[src/rtl/lunxun30_dispatch.sv]
// Receive-side dispatcher: checks aggregated 64-bit words, buffers good ones in a FIFO and
// hands each payload back to its channel (1..NCH) with an in-order valid/ready handshake.
module lunxun30_dispatch #(
    parameter int unsigned NCH        = 30,
    parameter int unsigned FIFO_DEPTH = 16,
    parameter logic [7:0]  MARKER     = 8'h5A
) (
    input  logic            clk,
    input  logic            rst_n,
    input  logic            data_valid,
    input  logic [63:0]     up_data,
    input  logic [NCH-1:0]  ch_ready,
    output logic [NCH-1:0]  ch_valid,
    output logic [31:0]     ch_data,
    output logic [4:0]      fifo_level,
    output logic [15:0]     ovf_cnt,
    output logic [15:0]     bad_cnt,
    output logic            busy
);
    localparam int unsigned AW  = $clog2(FIFO_DEPTH);
    localparam int unsigned PW  = AW + 1;
    localparam int unsigned IDW = 6;
    localparam int unsigned DW  = 32;
    localparam int unsigned EW  = IDW + DW;

    typedef enum logic {IDLE, PRESENT} state_e;

    state_e          state_q, state_d;
    logic            in_valid_q, in_valid_d;
    logic [7:0]      in_marker_q, in_marker_d;
    logic [IDW-1:0]  in_id_q, in_id_d;
    logic [DW-1:0]   in_pay_q, in_pay_d;
    logic [PW-1:0]   wr_ptr_q, wr_ptr_d, rd_ptr_q, rd_ptr_d;
    logic [NCH-1:0]  ch_valid_q, ch_valid_d;
    logic [DW-1:0]   ch_data_q, ch_data_d;
    logic [4:0]      fifo_level_q, fifo_level_d;
    logic [15:0]     ovf_cnt_q, ovf_cnt_d, bad_cnt_q, bad_cnt_d;
    logic            busy_q, busy_d;
    logic [EW-1:0]   mem_q [FIFO_DEPTH];

    logic [PW-1:0]   level;
    logic [PW-1:0]   level_nxt;
    logic [EW-1:0]   head;
    logic            empty, full, transfer, pop, push, good;
    logic            unused_rsvd;

    assign unused_rsvd = ^up_data[55:38];

    // Ingress check, FIFO bookkeeping and dispatch FSM next-state
    always_comb begin
        state_d      = state_q;
        in_valid_d   = data_valid;
        in_marker_d  = up_data[63:56];
        in_id_d      = up_data[37:32];
        in_pay_d     = up_data[31:0];
        wr_ptr_d     = wr_ptr_q;
        rd_ptr_d     = rd_ptr_q;
        ch_valid_d   = ch_valid_q;
        ch_data_d    = ch_data_q;
        ovf_cnt_d    = ovf_cnt_q;
        bad_cnt_d    = bad_cnt_q;
        push         = 1'b0;

        level    = wr_ptr_q - rd_ptr_q;
        empty    = (level == '0);
        full     = (level == PW'(FIFO_DEPTH));
        head     = mem_q[rd_ptr_q[AW-1:0]];
        transfer = (state_q == PRESENT) && (|(ch_valid_q & ch_ready));
        pop      = !empty && ((state_q == IDLE) || transfer);
        good     = (in_marker_q == MARKER) && (in_id_q != '0) && (in_id_q <= IDW'(NCH));

        // Bad words never reach the overflow check
        if (in_valid_q) begin
            if (!good) begin
                if (bad_cnt_q != 16'hFFFF) bad_cnt_d = bad_cnt_q + 16'd1;
            end else if (full && !pop) begin
                if (ovf_cnt_q != 16'hFFFF) ovf_cnt_d = ovf_cnt_q + 16'd1;
            end else begin
                push = 1'b1;
            end
        end

        case (state_q)
            IDLE: begin
                if (pop) state_d = PRESENT;
            end
            PRESENT: begin
                if (transfer && !pop) begin
                    ch_valid_d = '0;
                    state_d    = IDLE;
                end
            end
            default: state_d = IDLE;
        endcase

        if (pop) begin
            ch_valid_d = NCH'(1) << (head[EW-1:DW] - IDW'(1));
            ch_data_d  = head[DW-1:0];
            rd_ptr_d   = rd_ptr_q + PW'(1);
        end
        if (push) wr_ptr_d = wr_ptr_q + PW'(1);

        level_nxt    = wr_ptr_d - rd_ptr_d;
        fifo_level_d = 5'(level_nxt);
        busy_d       = (level_nxt != '0) || (|ch_valid_d);
    end

    always_ff @(posedge clk or negedge rst_n) begin
        if (!rst_n) begin
            state_q      <= IDLE;
            in_valid_q   <= 1'b0;
            in_marker_q  <= '0;
            in_id_q      <= '0;
            in_pay_q     <= '0;
            wr_ptr_q     <= '0;
            rd_ptr_q     <= '0;
            ch_valid_q   <= '0;
            ch_data_q    <= '0;
            fifo_level_q <= '0;
            ovf_cnt_q    <= '0;
            bad_cnt_q    <= '0;
            busy_q       <= 1'b0;
        end else begin
            state_q      <= state_d;
            in_valid_q   <= in_valid_d;
            in_marker_q  <= in_marker_d;
            in_id_q      <= in_id_d;
            in_pay_q     <= in_pay_d;
            wr_ptr_q     <= wr_ptr_d;
            rd_ptr_q     <= rd_ptr_d;
            ch_valid_q   <= ch_valid_d;
            ch_data_q    <= ch_data_d;
            fifo_level_q <= fifo_level_d;
            ovf_cnt_q    <= ovf_cnt_d;
            bad_cnt_q    <= bad_cnt_d;
            busy_q       <= busy_d;
        end
    end

    // Storage needs no reset: pointers define which entries are live
    always_ff @(posedge clk) begin
        if (push) mem_q[wr_ptr_q[AW-1:0]] <= {in_id_q, in_pay_q};
    end

    assign ch_valid   = ch_valid_q;
    assign ch_data    = ch_data_q;
    assign fifo_level = fifo_level_q;
    assign ovf_cnt    = ovf_cnt_q;
    assign bad_cnt    = bad_cnt_q;
    assign busy       = busy_q;

endmodule

[config.mk]
export PLATFORM = ihp-sg13g2
export DESIGN_NAME = lunxun30_dispatch
export DESIGN_NICKNAME = d
export VERILOG_FILES = /design/src/rtl/lunxun30_dispatch.sv
export SDC_FILE = /design/constraint.sdc
export NUM_CORES = 1
export LEC_CHECK = 0
export ABC_AREA = 1
export BUFFER_PORTS_ARGS = -buffer_cell sg13g2_buf_2
export CORE_UTILIZATION = 40
export DETAILED_ROUTE_END_ITERATION = 12
export PLACE_DENSITY_LB_ADDON = 0.05
export SLEW_MARGIN = 20
export SYNTH_ARGS = -nofsm -noshare
export SYNTH_HDL_FRONTEND = slang
export SYNTH_SLANG_ARGS = --single-unit
[constraint.sdc]
create_clock -name clk -period 5.48 [get_ports clk]
set_input_delay 0.548 -clock clk [delete_from_list [all_inputs] [get_ports clk]]
set_output_delay 0.548 -clock clk [all_outputs]
set_load 0.005 [all_outputs]
# Word-level counts from Yosys, hierarchy flattened
# Memories as Yosys holds them, arrays and structs flattened.
# Index checks and enable logic that the tools add are counted.
# word_totals
reg_bits,158
ramBits,608
input_bits,97
out_inout_bits,100
word_cells,60
memories,1
# op_classes
n_addsub,7
magnitude_cmp,1
eq_ne,4
shifts,1
mux,13
n_bitwise,3
n_reduce_logical,17
# mem_list
memory,words,width,read_ports,rd_ports_with_merged_regs,write_ports,line,text
mem_q,16,38,1,0,1,39,logic [EW-1:0] mem_q [FIFO_DEPTH];
# op_table
op,n
$mux 30,3
$reduce_or 30->1,2
$add 16x1->16 const B,2
$ne 16x16->1 const B,2
$and 30x30->30,1
$shl 1x6->30 const A,1
$add 5x1->5 const B,2
$mux 5,2
$sub 5x5->5,2
$eq 8x7->1 const B,1
$mux 1,7
$le 6x5->1 const B,1
$logic_and 1x1->1,6
$reduce_bool 6->1,1
$sub 6x1->6 const B,1
$eq 5x5->1 const B,1
$logic_not 5->1,1
$reduce_bool 5->1,1
$reduce_and 4->1,1
$reduce_and 3->1,1
$logic_not 1->1,2
$logic_or 1x1->1,2
$not 1->1,2
$pmux 1 s2,1

# Longest topological paths before layout
# Gate-level depths: netlist (run 1).
# depth
word_depth,14
ltp_mapped,26
mapped_depth_nobuf,25

# Worst setup path before layout (run 1)
# No wires, ideal clock.
# synth_path
path_kind,input to register
from,in ch_ready[23]
to,reg busy_q (netlist: busy)
setup_ns,0.125
t_arrival_ns,1.883
required_time_ns,5.355
path_slack_ns,3.472
stages,18
n_path_buf,2
path_cell_list,nand2_1 -> nand2_1 -> nor2_1 -> nand2_1 -> nor2_1 -> nand3_1 -> buf_4 -> nor2_2 -> nand2_2 -> nand4_1 -> buf_4 -> xnor2_1 -> nor2_2 -> o21ai_1 -> xnor2_1 -> inv_2 -> nor2_2 -> nand3_1
# synth_between
elab_chain_len,14
word_cells_on_any_way,20
cone_classes,add/sub (1); mux (8); bitwise (1); reduce/logical (10)
# synth_lines
element,line,text
"start, declared",12,"input logic [NCH-1:0] ch_ready,"
$and 30x30->30,68,transfer = (state_q == PRESENT) && (|(ch_valid_q & ch_ready));
$reduce_or 30->1,68,
$logic_and 1x1->1,68,
$logic_or 1x1->1,69,pop = !empty && ((state_q == IDLE) || transfer);
$logic_and 1x1->1,69,
$logic_not 1->1,76,end else if (full && !pop) begin
$logic_and 1x1->1,76,
$mux 1,76,
$mux 1,74,if (!good) begin
$mux 1,73,if (in_valid_q) begin
$mux 5,101,if (push) wr_ptr_d = wr_ptr_q + PW'(1);
net wr_ptr_d[2],33,"logic [PW-1:0] wr_ptr_q, wr_ptr_d, rd_ptr_q, rd_ptr_d;"
$sub 5x5->5,103,level_nxt = wr_ptr_d - rd_ptr_d;
net fifo_level_d[3],36,"logic [4:0] fifo_level_q, fifo_level_d;"
$reduce_bool 5->1,105,busy_d = (level_nxt != '0) || (|ch_valid_d);
$logic_or 1x1->1,105,
net busy_d,38,"logic busy_q, busy_d;"
"end signal, assigned",136,busy_q <= busy_d;
"end, declared",38,
# The timed path passes the listed nets, and every way through them passes these cells.
# A chain may end at the register's enable or synchronous reset.

# Worst setup path after layout (run 1)
# layout_path
from,reg rd_ptr_q[2]
to,mem mem_q[15][19] (netlist bit)
# layout_between
elab_chain_len,11
word_cells_on_any_way,12
cone_classes,add/sub (1); eq/ne (1); mux (5); reduce/logical (5)
# layout_lines
element,line,text
"start, declared",33,
"start signal, assigned",130,rd_ptr_q <= rd_ptr_d;
$sub 5x5->5 (*),64,level = wr_ptr_q - rd_ptr_q;
$logic_not 5->1,65,empty = (level == '0);
$logic_not 1->1,69,
$logic_and 1x1->1,69,
$logic_not 1->1,76,
$logic_and 1x1->1 (*),76,
$mux 1 (*),76,
$mux 1 (*),74,
$mux 1 (*),73,
$mux 1 (*),142,"if (push) mem_q[wr_ptr_q[AW-1:0]] <= {in_id_q, in_pay_q};"
$mux 1 (not written as such) (*),142,
"end, declared",39,
# Every way passes the cells marked *; elsewhere a longest branch is shown, timed or not.

==> flow_summary.json, run 1 <==
{
  "run_status": "finished with violations",
  "violations": "max-fanout violations",
  "fp.dieH_um": 441,
  "cts_setup_buffers": 0,
  "synth_area_leaders": "dfrbpq_1, o21ai_1, nand2_1, a21oi_1, nand3_1",
  "fin_skew_ns": 0.0118,
  "drv_slew": 0,
  "power_density_nw_per_um2": 161,
  "utilization_pct": 46.8,
  "swShare_pct": 14.8,
  "most-common-layout-cells": "o21ai_1, nand2_1, dfrbpq_1",
  "finalSetupTns_ns": 0,
  "slew-limit-headroom_pct": 67.0,
  "gp_congestion": 0.472,
  "hp-class": "flop to flop",
  "area_growth_pct": 16.6,
  "post-route-period-util_pct": 57.9,
  "critical_path_class": "flop to flop",
  "viasPerCell": 5.54,
  "ys_seq_elements": 766,
  "hold-worst-slack_ns": 0.271,
  "synth_cell_types": 36,
  "drc_errors": 0,
  "power.leakage_nw": 5790,
  "ys_seq_area_share_pct": 56.9,
  "netlist.top_cell.by_area": "dfrbpq_1",
  "synth_area_sq_um": 65900,
  "stdcell_area_sq_um": 76800,
  "yosys.area.top_type_share_pct": 56.9,
  "via_count": 28300,
  "htree_levels": 4,
  "drive_above_1_share_pct": 7.67,
  "pwr-share-comb_pct": 1.6,
  "worstHoldPathCells": 2,
  "multi_input_area_sq_um": 22700,
  "cts_tree": "built",
  "final_common_cell": "o21ai_1",
  "grtUsageTotal_pct": 9.05,
  "io_pins": 197,
  "wl_per_cell_um": 26.9,
  "cap_violations": 0,
  "worstPathMaxFanout": 8,
  "clock_path_buffers": 3,
  "drv_fanout": 1,
  "fillers": 9824,
  "finalNetCount": 5208,
  "numPortBuffers": 178,
  "place_area_sq_um": 71700,
  "grt_pass1_vias": 29400,
  "seqPwrFrac_pct": 60.6,
  "grt_max_degree": 17,
  "ys_warn_count": 1,
  "start_util_pct": 40.2,
  "dp_hpwl_mm": 105,
  "drt_first_pass_iters": 5,
  "nWellTaps": 0,
  "min_period_ns": 3.17,
  "diodes": 0,
  "finalSetupViolCount": 0,
  "grt_pass1_wl_mm": 206,
  "ys.flop_type": "dfrbpq_1",
  "finalPower_mw": 12.3,
  "synth_cells": 4127,
  "intPower_mw": 10.5,
  "grt_overflow_total": 0,
  "worst_pin_slew_ns": 0.828,
  "startpoint_type": "flop",
  "clk_pin_slew_ns": 0.03,
  "postCtsHoldBufs": 0,
  "rsz0062_at_grt": "false",
  "cts_sinks": 766,
  "critPathArrivalTime_ns": 3.39,
  "endpoint_kind": "flop",
  "ir_worst_vdd_mv": 3.54,
  "clk_latency_ns": 0.35,
  "cts_resized": 0,
  "drt_iter0_markers": 1156,
  "p_switching_mw": 1.83,
  "register_area_sq_um": 37500,
  "avgSynthCellArea_sq_um": 16.0,
  "worstPathRequired_ns": 5.70,
  "ant_nets": 0,
  "antenna_found_initial": 0,
  "num_rows": 107,
  "cts_root_buf": "buf_16",
  "wl_mm": 138,
  "p_clk_share_pct": 37.7,
  "die_area_sq_um": 194000,
  "hold_violations": 0,
  "core_sq_um": 164000,
  "rr_worst_depth": 17,
  "clock.fmax_mhz": 315,
  "fp.dieW_um": 441,
  "cts_buffers": 113
}
cell type report:
cell class / count / share of cell area, %
clock inverter: 1 / 0.00945
timing repair buffer: 617 / 6.26
tie: 608 / 5.74
sequential: 766 / 48.8
clock buffer: 113 / 6.67
inverter: 398 / 2.96
multi-input combinational: 2607 / 29.5
routing by layer:
layer / vias to the layer above / track usage (%) / wire, um
Metal4: 2 / 0 / 1450
Metal2: 12600 / 20.6 / 70400
Metal5: - / 0 / 42
Metal3: 221 / 16.0 / 65600
Metal1: 15400 / - / -
cells by family after synthesis:
kind of cell	share of synthesized area (%)
flops	56.9
other cells	0.0110
compound gates	17.2
xor+xnor	0.991
buf+inv	8.65
mux	0.248
simple gates	16.0
worst paths after layout:
kind | endpoint | startpoint | slack (ns)
hold reg to reg | mem_q[15][37]$_DFFE_PP_ | mem_q[15][37]$_DFFE_PP_ | 0.27
min in group asynchronous | ch_valid[24]$_DFF_PN0_ | rst_n | 0.51
setup / recovery | mem_q[15][19]$_DFFE_PP_ | rd_ptr_q[2]$_DFF_PN0_ | 2.31
hold / removal | mem_q[15][37]$_DFFE_PP_ | mem_q[15][37]$_DFFE_PP_ | 0.27
setup reg to reg | mem_q[15][19]$_DFFE_PP_ | rd_ptr_q[2]$_DFF_PN0_ | 2.31
max in group asynchronous | in_pay_q[20]$_DFF_PN0_ | rst_n | 3.87
through the flow:
| step | cells | setup WS [ns] |
|---|---|---|
| after floorplan | 4734 | 3.47 |
| final | 5110 | 2.31 |
| after global placement | 4996 | 2.13 |
| after CTS | 5110 | 2.29 |
| after detailed placement | 4996 | 2.09 |
| after global routing | 5110 | 1.99 |
power by group through the flow:
stage	clock (mW)	combinational (mW)	sequential, mW
final	4.65	0.202	7.48
after global routing	4.92	0.233	7.48
after CTS	4.72	0.200	7.48
after detailed placement	0	0.199	7.54
after global placement	0	0.198	7.54
after floorplan	0	0.127	7.52
cells in the mapped netlist (5+ instances only):
library cell and number:
dfrbpq_1 766, o21ai_1 843, buf_8 19, inv_1 373, a21oi_1 334, nand2_2 32, buf_1 233, and2_1 8
a221oi_1 11, nor3_1 17, nand3_1 239, nor2b_1 37, buf_2 84, mux2_1 9, buf_4 11, a22oi_1 13
inv_2 15, inv_4 6, nand2_1 836, buf_16 8, nor2b_2 5, xnor2_1 41, a21o_1 25, nor2_2 26
nor2_1 85, nand2b_1 23
state kept, by name (all words and copies together), names as in the netlist, 5 cells and up:
signal,flops
ovf_cnt,16
ch_valid,30
ch_data,32
in_id_q,6
mem_q,608
in_pay_q,32
fifo_level,5
bad_cnt,16
rd_ptr_q,5
in_marker_q,8
wr_ptr_q,5
worst max-delay path, cell delays in order (launching register included):
cell      delay, ns
dfrbpq_1       0.22
buf_1          0.29
inv_8          0.09
nand2_2        0.05
a21oi_1        0.04
a21oi_1        0.15
nand2_2        0.10
xnor2_1        0.12
nand2_2        0.07
nand4_1        0.27
nor2_2         0.17
nand2_1        0.35
buf_1          0.20
buf_1          0.17
buf_1          0.19
buf_1          0.22
buf_1          0.20
o21ai_1        0.12
(Power assumes the default switching activity.)
==> run 2, diff against run 1 <==
--- a/config.mk
+++ b/config.mk
@@ -5,7 +5,7 @@
 export SDC_FILE = /design/constraint.sdc
 export NUM_CORES = 1
 export LEC_CHECK = 0
-export ABC_AREA = 1
+export ABC_AREA = 0
 export BUFFER_PORTS_ARGS = -buffer_cell sg13g2_buf_2
 export CORE_UTILIZATION = 40
 export DETAILED_ROUTE_END_ITERATION = 12
==> constraint.sdc (replaced) <==
create_clock -name clk -period 3.2 [get_ports clk]
set_input_delay 0.32 -clock clk [delete_from_list [all_inputs] [get_ports clk]]
set_output_delay 0.32 -clock clk [all_outputs]
set_load 0.005 [all_outputs]
==> run 2 against run 1 <==
  * Sequential power grew 75%
  * Clock power grew 71%
  * Critical path type unchanged
  * Cell count shrank 37%
  * The flow still finishes with violations (max-fanout violations)
  * Largest cell class unchanged
  * Die area shrank 5.2%
  * Via count shrank 30%
==> flow_summary.json, run 2 <==
{
  "run_status": "finished with violations",
  "violations": "max-fanout violations",
  "grt_max_degree": 17,
  "hp-class": "flop to flop",
  "synth_area_sq_um": 62200,
  "power.leakage_nw": 5430,
  "viasPerCell": 6.10,
  "drv_fanout": 1,
  "grt_pass1_vias": 21800,
  "most-common-layout-cells": "dfrbpq_1, mux2_1, tiehi",
  "drt_iter0_markers": 946,
  "numPortBuffers": 178,
  "post-route-period-util_pct": 84.3,
  "grt_pass1_wl_mm": 178,
  "synth_cell_types": 38,
  "drc_errors": 0,
  "min_period_ns": 2.70,
  "slew-limit-headroom_pct": 77.9,
  "power_density_nw_per_um2": 288,
  "clock_path_buffers": 3,
  "area_growth_pct": 19.5,
  "drive_above_1_share_pct": 11.0,
  "ir_worst_vdd_mv": 8.29,
  "grtUsageTotal_pct": 8.48,
  "io_pins": 197,
  "cts_buffers": 113,
  "endpoint_kind": "flop",
  "largest_reg_flops": 608,
  "finalNetCount": 3326,
  "utilization_pct": 48.5,
  "diodes": 0,
  "ys_seq_elements": 766,
  "num_rows": 103,
  "via_count": 19700,
  "ys_seq_area_share_pct": 60.4,
  "critical_path_class": "flop to flop",
  "grtUsagemetal2_pct": 20.5,
  "htree_levels": 4,
  "hold_violations": 0,
  "wl_per_cell_um": 37.6,
  "finalSetupTns_ns": 0,
  "wl_mm": 121,
  "ant_nets": 0,
  "drv_slew": 0,
  "synth_cells": 2234,
  "rsz0062_at_grt": "false",
  "worstPathMaxFanout": 8,
  "synth_most_common_cell": "dfrbpq_1",
  "dp_hpwl_mm": 88.2,
  "fp.dieW_um": 429,
  "antenna_found_initial": 0,
  "clock.fmax_mhz": 371,
  "core_sq_um": 153000,
  "fp.dieH_um": 429,
  "worst_pin_slew_ns": 0.555,
  "critPathArrivalTime_ns": 2.93,
  "hold-worst-slack_ns": 0.273,
  "clk_latency_ns": 0.35,
  "ys_warn_count": 1,
  "yosys-top-cells-count": "dfrbpq_1, mux2_1, mux4_1",
  "netlist.top_cell.by_area": "dfrbpq_1",
  "startpoint_type": "flop",
  "cts_root_buf": "buf_16",
  "die_area_sq_um": 184000,
  "cap_violations": 0,
  "finalSetupViolCount": 0,
  "worstPathRequired_ns": 3.43,
  "grt_util_metal3_pct": 13.9,
  "fin_skew_ns": 0.0146,
  "yosys.area.top_type_share_pct": 60.4,
  "rr_worst_depth": 9,
  "synth_area_leaders": "dfrbpq_1, mux2_1, mux4_1, buf_1, nand2_1",
  "avgSynthCellArea_sq_um": 27.8,
  "top_usage_layer": "Metal2",
  "cts_sinks": 766,
  "start_util_pct": 40.6,
  "drt_first_pass_iters": 5,
  "final_common_cell": "dfrbpq_1",
  "cts_tree": "built",
  "gp_congestion": 0.464,
  "grt_overflow_total": 0,
  "clk_pin_slew_ns": 0.03,
  "grtUsagemetal4_pct": 0.0204,
  "nWellTaps": 0,
  "cts_resized": 0,
  "worstHoldPathCells": 1,
  "ys.flop_type": "dfrbpq_1"
}
## run 2: changes by cell type after synthesis, sizes merged, moves of 117 or more
cell	before	now
a21oi	336	10
buf	355	238
inv	398	16
mux2	9	626
mux4	0	185
nand2	868	82
nand3	239	21
o21ai	843	33
## run 2: kinds of logic (layout without fill, tap and decap cells)
group | count (synthesis) | after routing | synth area share, %
compound gates | 91 | 91 | 1.57
xor+xnor | 55 | 55 | 1.28
buf+inv | 254 | 641 | 3.47
flops | 766 | 766 | 60.4
mux | 811 | 811 | 29.6
other cells | 1 | 608 | 0.0117
simple gates | 256 | 256 | 3.71
## run 2: where the power goes
group          total (mW)  internal, mW  switching (mW)
Sequential           13.1          13.1          0.0556
Combinational       0.370         0.143           0.227
Clock                7.94          5.13            2.81
Total                21.4          18.3            3.09
## run 2: critical path: stages (launching register included)
cell      delay, ns
dfrbpq_1       0.29
buf_1          0.20
buf_1          0.26
buf_1          0.30
buf_1          0.26
buf_1          0.23
buf_1          0.35
mux4_1         0.33
mux4_1         0.22
mux2_1         0.12
## run 2: area by class of cell
cell class	count	area, sq um
Tie cell	608	4410
Multi-Input combinational cell	1213	22500
Fill cell	8213	78900
Timing Repair Buffer	511	4650
Clock inverter	1	7.26
Inverter	16	87.1
Clock buffer	113	5130
Sequential cell	766	37500
## run 2: per-stage QoR
stage	power, mW	cells	area (sq um)	setup slack (ns)
2_1_floorplan	13.4	2841	66600	1.20
3_3_place_gp	13.5	3067	68400	0.416
3_5_place_dp	13.5	3067	68400	0.411
4_1_cts	21.5	3228	74300	0.399
5_1_grt	21.9	3228	74300	0.172
6_report	21.4	3228	74300	0.501
## run 2: final timing paths
path / startpoint / endpoint / slack (ns)
worst max-delay path: rd_ptr_q[0]$_DFF_PN0_ / ch_data[17]$_DFFE_PN0P_ / 0.50
worst min-delay path: mem_q[5][37]$_DFFE_PP_ / mem_q[5][37]$_DFFE_PP_ / 0.27
worst max register to register: rd_ptr_q[0]$_DFF_PN0_ / ch_data[17]$_DFFE_PN0P_ / 0.50
worst min register to register: mem_q[5][37]$_DFFE_PP_ / mem_q[5][37]$_DFFE_PP_ / 0.27
max in group asynchronous: rst_n / in_marker_q[4]$_DFF_PN0_ / 2.11
min in group asynchronous: rst_n / ch_valid[19]$_DFF_PN0_ / 0.28
## run 2: what timing repair did
action | 4_1_cts | 5_1_grt
hold endpoints to repair | 47 | 0
hold buffers | 47 | 0
setup buffers | 0 | 0
## run 2: routing by layer
metal / vias up / wire length (um)
Metal5: - / 0
Metal4: 0 / 963
Metal3: 154 / 54300
Metal2: 9205 / 66000
Metal1: 10300 / -
==> run 3, diff against run 2 <==
--- a/config.mk
+++ b/config.mk
@@ -5,7 +5,7 @@
 export SDC_FILE = /design/constraint.sdc
 export NUM_CORES = 1
 export LEC_CHECK = 0
-export ABC_AREA = 0
+export ABC_AREA = 1
 export BUFFER_PORTS_ARGS = -buffer_cell sg13g2_buf_2
 export CORE_UTILIZATION = 40
 export DETAILED_ROUTE_END_ITERATION = 12
==> constraint.sdc (replaced) <==
create_clock -name clk -period 2.8 [get_ports clk]
set_input_delay 0.28 -clock clk [delete_from_list [all_inputs] [get_ports clk]]
set_output_delay 0.28 -clock clk [all_outputs]
set_load 0.005 [all_outputs]
==> run 3 against run 2 <==
  * The flow still finishes with violations (max-fanout violations)
  * Clock power up 15%
  * Critical endpoint is now ch_data[10]$_DFFE_PN0P_
  * Largest cell class unchanged
  * Count of clock-buffer cells in the layout unchanged
  * Maximum frequency up 5.5%
  * Clock skew down 0.0012 ns
==> flow_summary.json, run 3 (synthesized netlist as in run 1, its figures left out) <==
{
  "grt_pass1_wl_mm": 213,
  "die_area_sq_um": 194000,
  "drt_iter0_markers": 1151,
  "cts_root_buf": "buf_16",
  "grtUsageTotal_pct": 9.33,
  "nWellTaps": 0,
  "grt_overflow_total": 0,
  "grt_pass1_vias": 29900,
  "worstPathMaxFanout": 8,
  "pwr-share-comb_pct": 1.8,
  "io_pins": 197,
  "cp_slowest_cell": "dfrbpq_1",
  "dp_slack_ns": 0.0607,
  "worstPathRequired_ns": 3.04,
  "start_util_pct": 40.2,
  "dp_hpwl_mm": 107,
  "viasPerCell": 5.53,
  "numPortBuffers": 178,
  "hp-class": "input pin to async pin",
  "num_rows": 107,
  "post-route-period-util_pct": 91.4,
  "swShare_pct": 14.8,
  "power.leakage_nw": 5730,
  "via_count": 28800,
  "ir_worst_vdd_mv": 11.2,
  "fp.dieH_um": 441,
  "fp.dieW_um": 441,
  "crit_path_start": "rd_ptr_q[0]$_DFF_PN0_",
  "power_density_nw_per_um2": 309,
  "r2r_start": "rd_ptr_q[0]$_DFF_PN0_",
  "cts_tree": "built",
  "p_switching_mw": 3.59,
  "post-place-cells": 5047,
  "run_status": "finished with violations",
  "cts_buffers": 113,
  "cap_violations": 0,
  "hold_violations": 0,
  "endpoint_kind": "flop",
  "finalNonFillerCells": 5210,
  "clock_path_buffers": 3,
  "drv_fanout": 1,
  "htree_levels": 4,
  "startpoint_type": "flop",
  "wl_per_cell_um": 27.0,
  "max_stage_delay_ns": 0.30,
  "core_sq_um": 164000,
  "drive_above_1_share_pct": 9.10,
  "drc_errors": 0,
  "final_common_cell": "o21ai_1",
  "most-common-layout-cells": "o21ai_1, nand2_1, dfrbpq_1",
  "area_growth_pct": 18.9,
  "intPower_mw": 20.6,
  "finalPower_mw": 24.2,
  "slew-limit-headroom_pct": 81.2,
  "largest_reg_flops": 608,
  "clk_latency_ns": 0.36,
  "clk_pin_slew_ns": 0.03,
  "finalNetCount": 5307,
  "antenna_found_initial": 1,
  "seqPwrFrac_pct": 60.5,
  "min_period_ns": 2.56,
  "place_area_sq_um": 72400,
  "cpMostUsedCell": "buf_1",
  "ant_nets": 0,
  "gp_congestion": 0.472,
  "wl_mm": 141,
  "fillers": 9740,
  "finalSetupTns_ns": 0,
  "fin_skew_ns": 0.0134,
  "p_clk_share_pct": 37.7,
  "hold-worst-slack_ns": 0.215,
  "fin_ws_ns": 0.242,
  "path_cells": "buf_1 > buf_2 > buf_1 > buf_1 > buf_1 > buf_1 > buf_1 > a21oi_1 > o21ai_1 > nand3_1 > nand3_1 > a21oi_1 > a21o_1",
  "finalSetupViolCount": 0,
  "worst_pin_slew_ns": 0.472,
  "violations": "max-fanout violations",
  "clock.fmax_mhz": 391,
  "cts_sinks": 766,
  "utilization_pct": 47.8,
  "critical_path_class": "flop to flop",
  "critPathArrivalTime_ns": 2.80,
  "drt_first_pass_iters": 7,
  "grt_max_degree": 17,
  "rsz0062_at_grt": "true",
  "drv_slew": 0,
  "stdcell_area_sq_um": 78300
}
run 3: cell type report:
type	count	area, sq um	area share, %
Clock buffer	113	5130	6.54
Multi-Input combinational cell	2607	22700	29.0
Tie cell	608	4410	5.63
Antenna cell	1	5.44	0.00695
Sequential cell	766	37500	47.9
Inverter	398	2280	2.91
Clock inverter	1	7.26	0.00926
Timing Repair Buffer	716	6300	8.05
run 3: what timing repair did:
item	CTS	global route
endpoints found under the hold margin	47	0
setup buffers	0	1
endpoints found under the setup margin	0	55
hold buffers	47	0
resized for setup	0	6
run 3: worst max-delay path: cells and delay by family, from the launching register on:
| kind | cells | cell delay [ns] |
|---|---|---|
| DFF | 1 | 0.30 |
| buffers and inverters | 7 | 1.57 |
| AOI/OAI and AO/OA | 4 | 0.38 |
| and+or+nand+nor | 2 | 0.18 |
run 3: power groups by stage:
stage | clock, mW | combinational [mW] | sequential [mW]
global placement | 0 | 0.388 | 14.8
global route | 9.63 | 0.497 | 14.6
CTS | 9.24 | 0.431 | 14.6
detailed placement | 0 | 0.391 | 14.8
floorplan | 0 | 0.249 | 14.7
finish | 9.11 | 0.435 | 14.6
run 3: metal layers:
layer / track usage [%] / share of wire (%) / up-vias / wire length (um)
Metal1: - / - / 15700 / -
Metal5: 0 / 0.025 / - / 35
Metal2: 21.5 / 51 / 12900 / 72300
Metal3: 16.2 / 47 / 270 / 66700
Metal4: 0 / 1.3 / 5 / 1840
run 3: path summary, 6_finish.rpt:
path	end	slack, ns	cells past startpoint
setup / recovery	ch_data[10]$_DFFE_PN0P_	0.24	13
max in group asynchronous	ch_valid[22]$_DFF_PN0_	1.87	4
setup reg to reg	ch_data[10]$_DFFE_PN0P_	0.24	13
hold / removal	ch_valid[24]$_DFF_PN0_	0.22	1
min in group clk	mem_q[14][37]$_DFFE_PP_	0.27	2
hold reg to reg	mem_q[14][37]$_DFFE_PP_	0.27	2
